$ cat src/rtl/regfile_write_buffer.sv
// regfile_write_buffer
//
// Write-side front end for a three-read/one-write register file. Pipeline
// writebacks arrive through a valid/ready handshake and are queued in an
// in-order FIFO. The FIFO drains at most one entry per cycle onto the
// register file write port. Values that are queued but not yet committed
// are forwarded onto the three read ports, so readers always see the
// youngest value.
//
// Parameters:
//   DEPTH  queue entries (power of two, >= 2)
//   AW     register address width
//   DW     data width
//
// Ports:
//   clk, rst_n              clock, asynchronous active-low reset
//   wr_valid/wr_ready       writeback handshake (wr_ready = !full)
//   wr_addr, wr_data        writeback destination and value
//   drain_en                allows the head entry to commit this cycle
//   RW, PW, LE              register file write select/data/enable
//   RA, RB, RD              read selects from decode
//   PA_rf, PB_rf, PD_rf     raw register file read data
//   PA, PB, PD              forwarded read data
//   count, full, empty      queue occupancy and status
module regfile_write_buffer #(
  parameter int DEPTH = 4,
  parameter int AW    = 5,
  parameter int DW    = 32
) (
  input  logic                       clk,
  input  logic                       rst_n,
  input  logic                       wr_valid,
  output logic                       wr_ready,
  input  logic [AW-1:0]              wr_addr,
  input  logic [DW-1:0]              wr_data,
  input  logic                       drain_en,
  output logic [AW-1:0]              RW,
  output logic [DW-1:0]              PW,
  output logic                       LE,
  input  logic [AW-1:0]              RA,
  input  logic [AW-1:0]              RB,
  input  logic [AW-1:0]              RD,
  input  logic [DW-1:0]              PA_rf,
  input  logic [DW-1:0]              PB_rf,
  input  logic [DW-1:0]              PD_rf,
  output logic [DW-1:0]              PA,
  output logic [DW-1:0]              PB,
  output logic [DW-1:0]              PD,
  output logic [$clog2(DEPTH+1)-1:0] count,
  output logic                       full,
  output logic                       empty
);

  localparam int PTRW = $clog2(DEPTH);
  localparam int CW   = $clog2(DEPTH+1);

  // Queue storage and pointers
  logic [AW-1:0]   addr_q [DEPTH];
  logic [DW-1:0]   data_q [DEPTH];
  logic [PTRW-1:0] head_q, head_d;
  logic [PTRW-1:0] tail_q, tail_d;
  logic [CW-1:0]   count_q, count_d;

  // Last committed entry, shown on RW/PW while the queue is empty
  logic [AW-1:0]   last_addr_q;
  logic [DW-1:0]   last_data_q;

  logic            enq;
  logic            deq;

  // Read port bundling for the shared forwarding loop
  logic [AW-1:0]   rsel [3];
  logic [DW-1:0]   rfd  [3];
  logic [DW-1:0]   fwd  [3];
  logic [PTRW-1:0] idx;

  // Status derived purely from registered occupancy
  assign full     = (count_q == CW'(DEPTH));
  assign empty    = (count_q == '0);
  assign wr_ready = ~full;
  assign count    = count_q;
  assign LE       = ~empty & drain_en;

  // Writes to register 0 are accepted but never stored (hardwired zero)
  assign enq = wr_valid & wr_ready & (wr_addr != '0);
  assign deq = LE;

  assign RW = empty ? last_addr_q : addr_q[head_q];
  assign PW = empty ? last_data_q : data_q[head_q];

  // Pointer and occupancy next-state
  always_comb begin
    head_d  = head_q;
    tail_d  = tail_q;
    count_d = count_q;
    if (enq) begin
      tail_d = tail_q + PTRW'(1);
    end
    if (deq) begin
      head_d = head_q + PTRW'(1);
    end
    unique case ({enq, deq})
      2'b10:   count_d = count_q + CW'(1);
      2'b01:   count_d = count_q - CW'(1);
      default: count_d = count_q;
    endcase
  end

  always_ff @(posedge clk or negedge rst_n) begin
    if (!rst_n) begin
      head_q      <= '0;
      tail_q      <= '0;
      count_q     <= '0;
      last_addr_q <= '0;
      last_data_q <= '0;
      for (int unsigned i = 0; i < DEPTH; i++) begin
        addr_q[i] <= '0;
        data_q[i] <= '0;
      end
    end else begin
      head_q  <= head_d;
      tail_q  <= tail_d;
      count_q <= count_d;
      if (enq) begin
        addr_q[tail_q] <= wr_addr;
        data_q[tail_q] <= wr_data;
      end
      if (deq) begin
        last_addr_q <= addr_q[head_q];
        last_data_q <= data_q[head_q];
      end
    end
  end

  assign rsel[0] = RA;
  assign rsel[1] = RB;
  assign rsel[2] = RD;
  assign rfd[0]  = PA_rf;
  assign rfd[1]  = PB_rf;
  assign rfd[2]  = PD_rf;

  // Entries are walked oldest (head) to youngest so a later match
  // overrides an earlier one; the committing head still counts as valid
  // because the register file only captures it at the coming edge.
  always_comb begin
    idx = '0;
    for (int unsigned p = 0; p < 3; p++) begin
      fwd[p] = rfd[p];
      for (int unsigned i = 0; i < DEPTH; i++) begin
        idx = head_q + PTRW'(i);
        if ((CW'(i) < count_q) && (addr_q[idx] == rsel[p])) begin
          fwd[p] = data_q[idx];
        end
      end
      if (rsel[p] == '0) begin
        fwd[p] = '0;
      end
    end
  end

  assign PA = fwd[0];
  assign PB = fwd[1];
  assign PD = fwd[2];

endmodule

$ cat config.mk
export PLATFORM = asap7
export DESIGN_NAME = regfile_write_buffer
export DESIGN_NICKNAME = d
export VERILOG_FILES = /design/src/rtl/regfile_write_buffer.sv
export SDC_FILE = /design/constraint.sdc
export NUM_CORES = 1
export LEC_CHECK = 0
export BUFFER_PORTS_ARGS = -buffer_cell BUFx2_ASAP7_75t_R
export CAP_MARGIN = 40
export CORE_AREA = 0.8 0.8 23.4 23.6
export CORNER = TC
export DETAILED_ROUTE_END_ITERATION = 7
export DIE_AREA = 0 0 24.2 24.4
export GPL_ROUTABILITY_DRIVEN = 0
export PLACE_DENSITY = 0.79
export SLEW_MARGIN = 20
export SYNTH_ARGS = -nofsm -noshare
export SYNTH_HDL_FRONTEND = slang
export SYNTH_SLANG_ARGS = --single-unit
$ cat constraint.sdc
# times in ps, capacitances in fF
create_clock -name clk -period 450 [get_ports clk]
set_input_delay 67.5 -clock clk [delete_from_list [all_inputs] [get_ports clk]]
set_output_delay 67.5 -clock clk [all_outputs]
set_load 5 [all_outputs]
-- Word-level counts from Yosys, hierarchy flattened
Index checks and enable logic that the tools add are counted.
Widths: inputs -> output; s select.
- add/subtract/negate cells: 6
- reduce and logical (&&, ||, !) cells: 19
- bitwise gates (word level): 10
- equal/unequal tests: 15
- mux-type cells: 48
- $lt $le $gt $ge: 10
- operator list (cell ; count):
    $mux 32 ; 25
    $bmux 32 s2 ; 4
    $bwmux 128 ; 1
    $demux 32 s2 ; 1
    $eq 5x5->1 ; 12
    $mux 5 ; 10
    $bmux 5 s2 ; 4
    $bwmux 20 ; 1
    $ge 3x3->1 const B ; 5
    $logic_not 5->1 ; 3
    $not 2->3 ; 5
    $logic_and 1x1->1 ; 13
    $demux 5 s2 ; 1
    $lt 1x3->1 const A ; 2
    $lt 2x3->1 const A ; 2
    $pmux 3 s2 ; 1
    $reduce_bool 5->1 ; 1
    $add 2x1->2 const B ; 2
    $add 2x2->2 const B ; 2
    $add 3x1->3 const B ; 1
    $and 1x1->1 ; 3
    $eq 3x3->1 const B ; 1
    $logic_not 3->1 ; 1
    $lt 3x1->1 const B ; 1
    other kinds (5) ; 6
- input port bits: 152
- output and inout bits: 140
- flip-flop bits (word level): 192

-- Logic depth before layout (Yosys ltp)
Gate-level depths: netlist of the first run.
- depth in word-level cells: 11
- depth in mapped cells: 13
- depth with buffers taken out: 8

-- Least setup slack after synthesis of the first run
Ideal clock, no wire load.
- path kind: register to output
- start point: register head_q[0]
- end point: output PD[18]
- stages on the path, launching flop included: 12
- path buffers: 3
- arrival: 408.5 ps
- setup slack: -26.0 ps
- path through: DFFASRHQNx1 INVx2 BUFx2 OA211x2 NOR2x1 XNOR2x2 OR4x1 NOR2x2 BUFx4f BUFx6f NAND2x1 AO32x1
- word-level cells in the longest chain between the ends: 11
- elaborated cells between the ends (all ways): 44
- RTL lines (item ; RTL line ; text):
    start, declared ; 60 ; logic [PTRW-1:0] head_q, head_d;
    start signal, assigned ; 111 ; head_q <= '0;
    start signal, assigned ; 121 ; head_q <= head_d;
    $add 2x1->2 or $not 2->3 (tied branches) ; 150, 151, 152 ;
    $not 2->3 (not written as such) or $bmux 5 s2 (tied branches) ; 151, 152 ;
    $bmux 5 s2 or $mux 5 (tied branches) ; 151 ; if ((CW'(i) < count_q) && (addr_q[idx] == rsel[p])) begin
    $mux 5 (not written as such) ; 151 ;
    $mux 5 (not written as such) or $eq 5x5->1 (tied branches) ; 151 ;
    $eq 5x5->1 or $logic_and 1x1->1 (tied branches) ; 151 ;
    $logic_and 1x1->1 or $mux 32 (tied branches) ; 151 ;
    $mux 32 (2 in a row) ; 151 ;
    $mux 32 (*) ; 151 ;
    $mux 32 (*) ; 155 ; if (rsel[p] == '0) begin
    end, declared ; 48 ; output logic [DW-1:0] PD,
Mark *: on every way between the ends. The rest lies on a longest branch, timed or not. The select of a mux whose other input is x is not followed.

-- Final worst setup path of the first run
- start point: register head_q[1]
- end point: output PB[18]
- word-level cells in the longest chain between the ends: 11
- elaborated cells between the ends (all ways): 44
- RTL lines (item ; RTL line ; text):
    $add 2x1->2 or $not 2->3 (tied branches) ; 150, 151, 152 ;
    $not 2->3 (not written as such) or $bmux 5 s2 (tied branches) ; 151, 152 ;
    $bmux 5 s2 or $mux 5 (tied branches) ; 151 ;
    $mux 5 (not written as such) ; 151 ;
    $mux 5 (not written as such) or $eq 5x5->1 (tied branches) ; 151 ;
    $eq 5x5->1 or $logic_and 1x1->1 (tied branches) ; 151 ;
    $logic_and 1x1->1 or $mux 32 (tied branches) ; 151 ;
    $mux 32 (2 in a row) ; 151 ;
    $mux 32 (*) ; 151 ;
    $mux 32 (*) ; 155 ;
    end, declared ; 47 ; output logic [DW-1:0] PB,
Marks and branches as above.

==> results of run 1 <==
-- worst paths after layout --
check / end / cells past startpoint / slack [ps]
worst min-delay path: data_q[45] / 2 / 5
max in group asynchronous: data_q[117] / 5 / 249
worst min register to register: last_data_q[1] / 2 / 71
worst max-delay path: PB[18] / 13 / -155
min in group asynchronous: last_data_q[10] / 3 / 10
worst max register to register: data_q[43] / 8 / 61
-- cells by family after synthesis --
| logic type | count (synthesis) | share of synthesized area [%] |
|---|---|---|
| compound gates | 962 | 37.79 |
| simple gates | 732 | 23.68 |
| buf+inv | 367 | 8.898 |
| flops | 192 | 26.63 |
| xor+xnor | 51 | 2.993 |
| other cells | 1 | 0.01600 |
-- metrics by stage --
step | utilization (%) | TNS [ps] | setup slack, ps
after floorplan | - | -1077 | -15.63
after global routing | 68.35 | -16170 | -160.3
final | 68.35 | -14861 | -155.0
after CTS | 65.50 | -15222 | -145.2
after detailed placement | 61.77 | -5137 | -63.98
after global placement | 61.77 | -4824 | -60.24
-- Yosys cell counts, drive strengths merged --
cell and number:
AO22 6, AO221 95, NAND2 277, AOI211 2, NOR2 184, AO32 96
AO21 353, NOR3 2, AND2 119, OR3 88, AND3 9, AO211 11
OA211 85, TIEHI 1, NAND3 2, OAI21 11, INV 138, XOR2 12
XNOR2 39, AND4 7, OA21 209, OR5 3, BUF 229, AOI22 2
OR2 34, DFFASRHQN 192, AOI21 91, OR4 7, AOI221 1
-- state kept, by name, summed over array words and instances (netlist names) --
register,count
addr_q,20
count,3
data_q,128
head_q,2
last_addr_q,5
last_data_q,32
tail_q,2
-- final cells by class --
class                      count  area share, %
multi-input combinational   1745          51.12
sequential                   192          20.80
timing repair buffer         606          19.61
tie                          192          2.400
inverter                     138          1.788
clock buffer                  17          1.517
tap                          168          1.400
clock inverter                15          1.321
timing repair inverter         2        0.04167
-- worst max-delay path, stage by stage, from the launching register on --
cell	delay, ps
DFFASRHQNx1_ASAP7_75t_R	69
BUFx6f_ASAP7_75t_R	29
BUFx6f_ASAP7_75t_R	22
NAND2x1_ASAP7_75t_R	16
OA21x2_ASAP7_75t_R	26
AO21x2_ASAP7_75t_R	29
XNOR2x2_ASAP7_75t_R	38
AND4x1_ASAP7_75t_R	17
OA211x2_ASAP7_75t_R	51
BUFx6f_ASAP7_75t_R	33
BUFx12f_ASAP7_75t_R	21
AO221x1_ASAP7_75t_R	31
AO32x2_ASAP7_75t_R	39
BUFx6f_ASAP7_75t_R	21
-- power by group through the flow --
stage / Clock (W) / Combinational [W] / Sequential (W)
global placement: 0 / 0.00522 / 0.00116
CTS: 0.000575 / 0.00551 / 0.00115
detailed placement: 0 / 0.00528 / 0.00116
finish: 0.000574 / 0.00609 / 0.00117
global route: 0.000594 / 0.00621 / 0.00118
floorplan: 0 / 0.00417 / 0.00112
-- repair_timing --
item,4_1_cts,5_1_grt
hold buffers,1,1
endpoints found under the setup margin,133,133
hold endpoints to repair,12,10
resized for setup,258,260
pin swaps,25,16
gates cloned,14,20
setup buffers,7,37
-- layer usage --
layer / wire length [um] / global-route usage [%] / part of all wire (%) / vias up
M3: 4038 / 30.38 / 44 / 3296
M1: - / - / - / 9133
M5: 415 / 4.621 / 4.5 / 55
M7: 0 / 0 / 0 / -
M4: 1754 / 6.801 / 19 / 449
M2: 2848 / 42.15 / 31 / 14060
M6: 66 / 0.2160 / 0.72 / 0
==> summary.md, run 1 <==
| Metric | Value |
|---|---|
| First DRT Iteration DRCs | 904 |
| Die X | between 20 and 25 um |
| Drt via density | slightly below 9 |
| Violations in the final reports | setup timing |
| Count of mapped cells out of synthesis | between 2,000 and 2,500 |
| Flip-flop and latch count after synthesis | between 150 and 200 |
| Endpoints failing setup | 133 |
| Fill cell count | about 2,400 |
| Post-layout nets | ~3,000 |
| Cell Rows | between 80 and 90 |
| Final instance area | approximately 350 sq um |
| Half-perimeter wire length after placement | 6.513 mm |
| Number of buffers created by CTS | 17 |
| Reg power frac | approximately 15% |
| Setup repair after global routing missed its margin | yes |
| VDD IR max | around 6.6 mV |
| Worst hold path startpoint | wr_data[13] |
| Final instance count without filler cells | just over 3,000 |
| Multi-input combinational cell area | 178.9 sq um |
| Ys Warns | 1 |
| Placed inst area | 316.2 sq um |
| Setup skew after layout | 8.230 ps |
| Slew of the pin with the lowest slew margin | between 200 and 250 ps |
| Part of the Yosys area used for sequential elements | between 20% and 30% |
| Critical path endpoint category | output port |
| Final worst-path cycle share | 134.4% |
| Yosys top cell area share | a little over a quarter |
| Crit Path Class | flip-flop to output port |
| Clock share of power | 7.3% |
| Cells after DPL | ~3,000 |
| Commonest cells after routing, fill and taps aside | 326 x AO21x1_ASAP7_75t_R, 272 x NAND2x1_ASAP7_75t_R, 209 x OA21x2_ASAP7_75t_R |
| Final count of pins violating max slew | 0 |
| Fraction of power consumed by combinational cells | 77.8% |
| Max_cap viols | 0 |
| Drt drc | 0 |
| Internal power | about 0.0042 W |
| TritonCTS sink count | 192 |
| Count of input and output buffers | approximately 290 |
| Worst hold-check path type | input pin to flip-flop |
| Synth Area per Inst | approximately 0.12 sq um |
| Share of final-layout standard cells stronger than drive strength 1 | 44.31% |
| CTS H-tree lvls | 4 |
| Die H | roughly 24 um |
| Number of vias after detailed routing | around 27,000 |
| Fin Hold WS | roughly 5 ps |
| Unique masters post-synth | 37 |
| Setup slack after layout | -155.0 ps |
| Sequential cell area | between 70 and 80 sq um |
| Sw Share | 46.82% |
| Number of buffers on the longest clock path | 2 |
| Final Hold Viols | 0 |
| Critical path peak fanout | 7 |
| Cell leakage power | between 200 and 300 nW |
| Relative max-transition margin | between 20% and 30% |
| Placeable Area | 511.9 sq um |
| Min cycle time layout | 605.0 ps |
| Start point of the critical path | head_q[1] |
| I/O pins | 292 |
| First-pass iteration count of the detailed router | 7 |
| Design Power | 0.007834 W |
| Total gr overflow | 0 |
| Floorplan die area | ~590 sq um |
| Startpoint type of the worst setup path | flip-flop |
| Antenna violation net count after detailed routing | 0 |
| Maximum number of pins on one net before global-route repair | ~140 |
| Maximum clock frequency | roughly 1.7 GHz |
| Overall global routing resource usage | between 10% and 20% |
| Result of the run | finished, violations left |
| Post-synth top area cell | DFFASRHQNx1_ASAP7_75t_R |
| Wire length of the first global-routing pass | approximately 13 mm |
| Clock-pin slew reported for the worst setup and hold paths after clock tree synthesis | approximately 18 ps |
| Launching point of the worst reg2reg path | count[1] |
| Most frequent standard cell in the layout excluding fill and tap cells | AO21x1_ASAP7_75t_R |
| Synth-to-layout area growth | 28.03% |
| Vias in the first global route | 22,060 |
| TritonCTS clock tree | done |
| Worst path required time | around 380 ps |
| Clock root buffer | BUFx8_ASAP7_75t_R |
| PD cells | between 20,000 and 25,000 nW/um^2 |
| Summed instance area of the synthesized netlist | between 200 and 300 sq um |
| Clock network latency to the later pin of the worst-skew pair | 85 ps |
| Final routed wire length divided by cell count | around 3.0 um |
| Cell types occupying the most area after synthesis | DFFASRHQNx1_ASAP7_75t_R 27%, AO21x1_ASAP7_75t_R 11%, NAND2x1_ASAP7_75t_R 8.9% |
| Data arrival time of the critical path | 537 ps |
| Initial core utilization | a little over half |
| Routed Wire Length | about 9 mm |
| Net Sw Power | 0.003668 W |
| Inserted Diodes | 0 |
No activity file was read; power rests on OpenSTA's default activity.
==> inputs of run 2 (changes only) <==
Settings changed: BUFFER_PORTS_ARGS -buffer_cell BUFx2_ASAP7_75t_R to -buffer_cell BUFx3_ASAP7_75t_R.
==> summary.md, run 2 (synthesis gave the netlist of run 1 again) <==
| Metric | Value |
|---|---|
| Largest register FFs | 128 (unchanged) |
| Setup slack after layout | -152.4 ps (+2.592 ps) |
| Initial core utilization | 53.39% (unchanged) |
| Overall global routing resource usage | 17.36% (+0.32 points) |
| Antenna violation net count after detailed routing | 0 (unchanged) |
| Die X | 24.20 um (unchanged) |
| CTS H-tree lvls | 4 (unchanged) |
| Post-layout nets | 3,043 (-0.098%) |
| Synth-to-layout area growth | 29.40% |
| Total gr overflow | 0 (unchanged) |
| Wire length of the first global-routing pass | 12.73 mm (+1.6%) |
| Final worst-path cycle share | 133.9% (-0.58 points) |
| Number of buffers on the longest clock path | 2 (unchanged) |
| Design Power | 0.007920 W (+1.1%) |
| Placeable Area | 511.9 sq um (unchanged) |
| Maximum number of pins on one net before global-route repair | 104 (-24%) |
| Fraction of power consumed by combinational cells | 78.2% (+0.4 points) |
| First-pass iteration count of the detailed router | 5 (-2) |
| Final count of pins violating max slew | 0 (unchanged) |
| Wire length on M4 | 1.849 mm (+5.4%) |
| Hold Path Cell Cnt | 2 (unchanged) |
| Placed inst area | 317.6 sq um (+0.45%) |
| Depth of the worst register-to-register path | 8 (unchanged) |
| PD cells | 22,400 nW/um^2 (about the same) |
| Data arrival time of the critical path | 535 ps (-3 ps) |
| Setup repair after global routing missed its margin | yes |
| Cell leakage power | 308.0 nW (+2.9%) |
| TritonCTS clock tree | done |
| Cell Rows | 84 (unchanged) |
| Endpoint, Worst Hold | data_q[80] |
| Die H | 24.40 um (unchanged) |
| Startpoint type of the worst setup path | flip-flop |
| FF-to-FF End | data_q[102] |
| Final Util | 69.08% (+0.73 points) |
| Worst path required time | 383 ps (about the same) |
| Relative max-transition margin | 34.16% (+6.2 points) |
| Setup skew after layout | 13.87 ps (+5.636 ps) |
| Multi-input combinational cell area | 180.1 sq um (+0.67%) |
| Inserted Diodes | 0 (unchanged) |
| Endpoints failing setup | 128 (-3.8%) |
| Drt via density | 8.752 (-0.30%) |
| Worst hold path startpoint | wr_data[16] |
| Clock root buffer | BUFx8_ASAP7_75t_R |
| Net Sw Power | 0.003672 W (+0.10%) |
| Slew of the pin with the lowest slew margin | 210.7 ps (-19.88 ps) |
| Count of input and output buffers | 291 (unchanged) |
| Crit Path Class | flip-flop to output port |
| Result of the run | finished, violations left |
| Number of buffers created by CTS | 17 (unchanged) |
| Final instance area | 353.7 sq um (+1.1%) |
| Max_cap viols | 0 (unchanged) |
| Reg power frac | 14.7% (-0.2 points) |
| Maximum clock frequency | 1.660 GHz (+0.43%) |
| Routed wire length on M3 | 3.990 mm (-1.2%) |
| TritonCTS sink count | 192 (unchanged) |
| Most frequent standard cell in the layout excluding fill and tap cells | BUFx3_ASAP7_75t_R |
| Commonest cells after routing, fill and taps aside | 334 x BUFx3_ASAP7_75t_R, 316 x AO21x1_ASAP7_75t_R, 263 x NAND2x1_ASAP7_75t_R |
| Share of final-layout standard cells stronger than drive strength 1 | 45.01% (+0.70 points) |
| VDD IR max | 8.328 mV (+26%) |
| Routed Wire Length | 9.153 mm (+0.33%) |
| Number of vias after detailed routing | 26,890 (-0.40%) |
| Internal power | 0.004248 W (+2.0%) |
| Fill cell count | 2,346 (-2.8%) |
| Clock share of power | 7.1% (-0.2 points) |
| Min cycle time layout | 602.4 ps (-2.592 ps) |
| Final Hold Viols | 0 (unchanged) |
| Final routed wire length divided by cell count | 2.979 um (+0.43%) |
| Sw Share | 46.36% (-0.46 points) |
| First DRT Iteration DRCs | 903 (-0.11%) |
| Critical path endpoint category | output port |
| Launching point of the worst reg2reg path | count[1] |
| Critical path peak fanout | 8 (+1) |
| Half-perimeter wire length after placement | 6.485 mm (-0.43%) |
| Drt drc | 0 (unchanged) |
| Sequential cell area | 72.78 sq um (unchanged) |
| M2 WL | 2.790 mm (-2.0%) |
| Worst hold-check path type | input pin to flip-flop |
| Minimum setup slack among reg-to-reg paths | 68 ps (+8 ps) |
| Clock-pin slew reported for the worst setup and hold paths after clock tree synthesis | 17 ps (about the same) |
| Clock network latency to the later pin of the worst-skew pair | 90 ps (+5 ps) |
| Floorplan die area | 590.5 sq um (unchanged) |
| Violations in the final reports | setup timing |
| Largest regs | data_q x128, last_data_q x32, addr_q x20 |
| I/O pins | 292 (unchanged) |
| Vias in the first global route | 22,060 (+0.018%) |
| Largest register by flop count | data_q |
==> run 2: cell count changes in the layout (fill, tap and decap cells not counted), sizes merged <==
cell / before / now
BUF: 623 / 620
INV: 144 / 146
CKINVDC: 11 / 9
==> run 2: worst max-delay path, cell delays in order (launching register included) <==
cell and delay (ps):
DFFASRHQNx1_ASAP7_75t_R 59, BUFx3_ASAP7_75t_R 28, BUFx6f_ASAP7_75t_R 25, NAND2x2_ASAP7_75t_R 10
OA211x2_ASAP7_75t_R 49, OR3x1_ASAP7_75t_R 33, AO22x2_ASAP7_75t_R 28, OR4x2_ASAP7_75t_R 63
BUFx6f_ASAP7_75t_R 33, OA21x2_ASAP7_75t_R 19, AO221x1_ASAP7_75t_R 30, AO32x2_ASAP7_75t_R 38
BUFx6f_ASAP7_75t_R 21
==> run 2: what timing repair did <==
action,CTS,global route
pin swaps,28,33
cloned,20,16
endpoints found under the setup margin,133,134
setup buffers,18,56
hold buffers,3,12
resized for setup,252,201
endpoints found under the hold margin,16,28
==> run 2: through the flow <==
step / hold WS (ps) / worst slack [ps] / setup TNS [ps] / std cells
finish: 1.136 / -152.4 / -15819 / 3072
floorplan: 46.34 / -15.63 / -1077 / 2496
global placement: 70.19 / -49.28 / -3790 / 2933
detailed placement: 72.73 / -52.95 / -4197 / 2933
global route: 0.2939 / -156.9 / -16473 / 3072
CTS: 0.01638 / -136.9 / -14008 / 3005
==> run 2: layer usage <==
layer  up-vias  part of all wire, %  global-route usage (%)
M7           -                0.098                  0.1530
M6           4                 0.54                       0
M5          55                  5.1                   4.822
M4         503                   20                   8.104
M3        3346                   44                   31.33
M2       13850                   30                   41.31
M1        9127                    -                       -
==> run 2: cell type report <==
type                       count  area share, %
multi-input combinational   1745          50.92
sequential                   192          20.58
timing repair buffer         603          20.30
tie                          192          2.375
inverter                     138          1.752
clock buffer                  17          1.501
tap                          168          1.385
clock inverter                15          1.150
timing repair inverter         2        0.04123
==> run 2: power by group through the flow <==
stage / clock network [W] / logic (W) / registers (W)
2_1_floorplan: 0 / 0.00417 / 0.00112
3_5_place_dp: 0 / 0.00538 / 0.00116
5_1_grt: 0.000577 / 0.00632 / 0.00118
6_report: 0.000563 / 0.00619 / 0.00117
4_1_cts: 0.000562 / 0.00566 / 0.00115
3_3_place_gp: 0 / 0.00532 / 0.00115
==> run 2: worst max path at each step <==
| stage | from | end | slack, ps | cells past startpoint |
|---|---|---|---|---|
| 2_1_floorplan | head_q[1] | PA[23] | -16 | 12 |
| 3_3_place_gp | head_q[1] | PA[2] | -49 | 12 |
| 3_5_place_dp | head_q[1] | PA[6] | -53 | 12 |
| 4_1_cts | head_q[1] | PB[19] | -137 | 12 |
| 5_1_grt | head_q[1] | PD[2] | -157 | 14 |
| 6_report | head_q[1] | PB[12] | -152 | 12 |
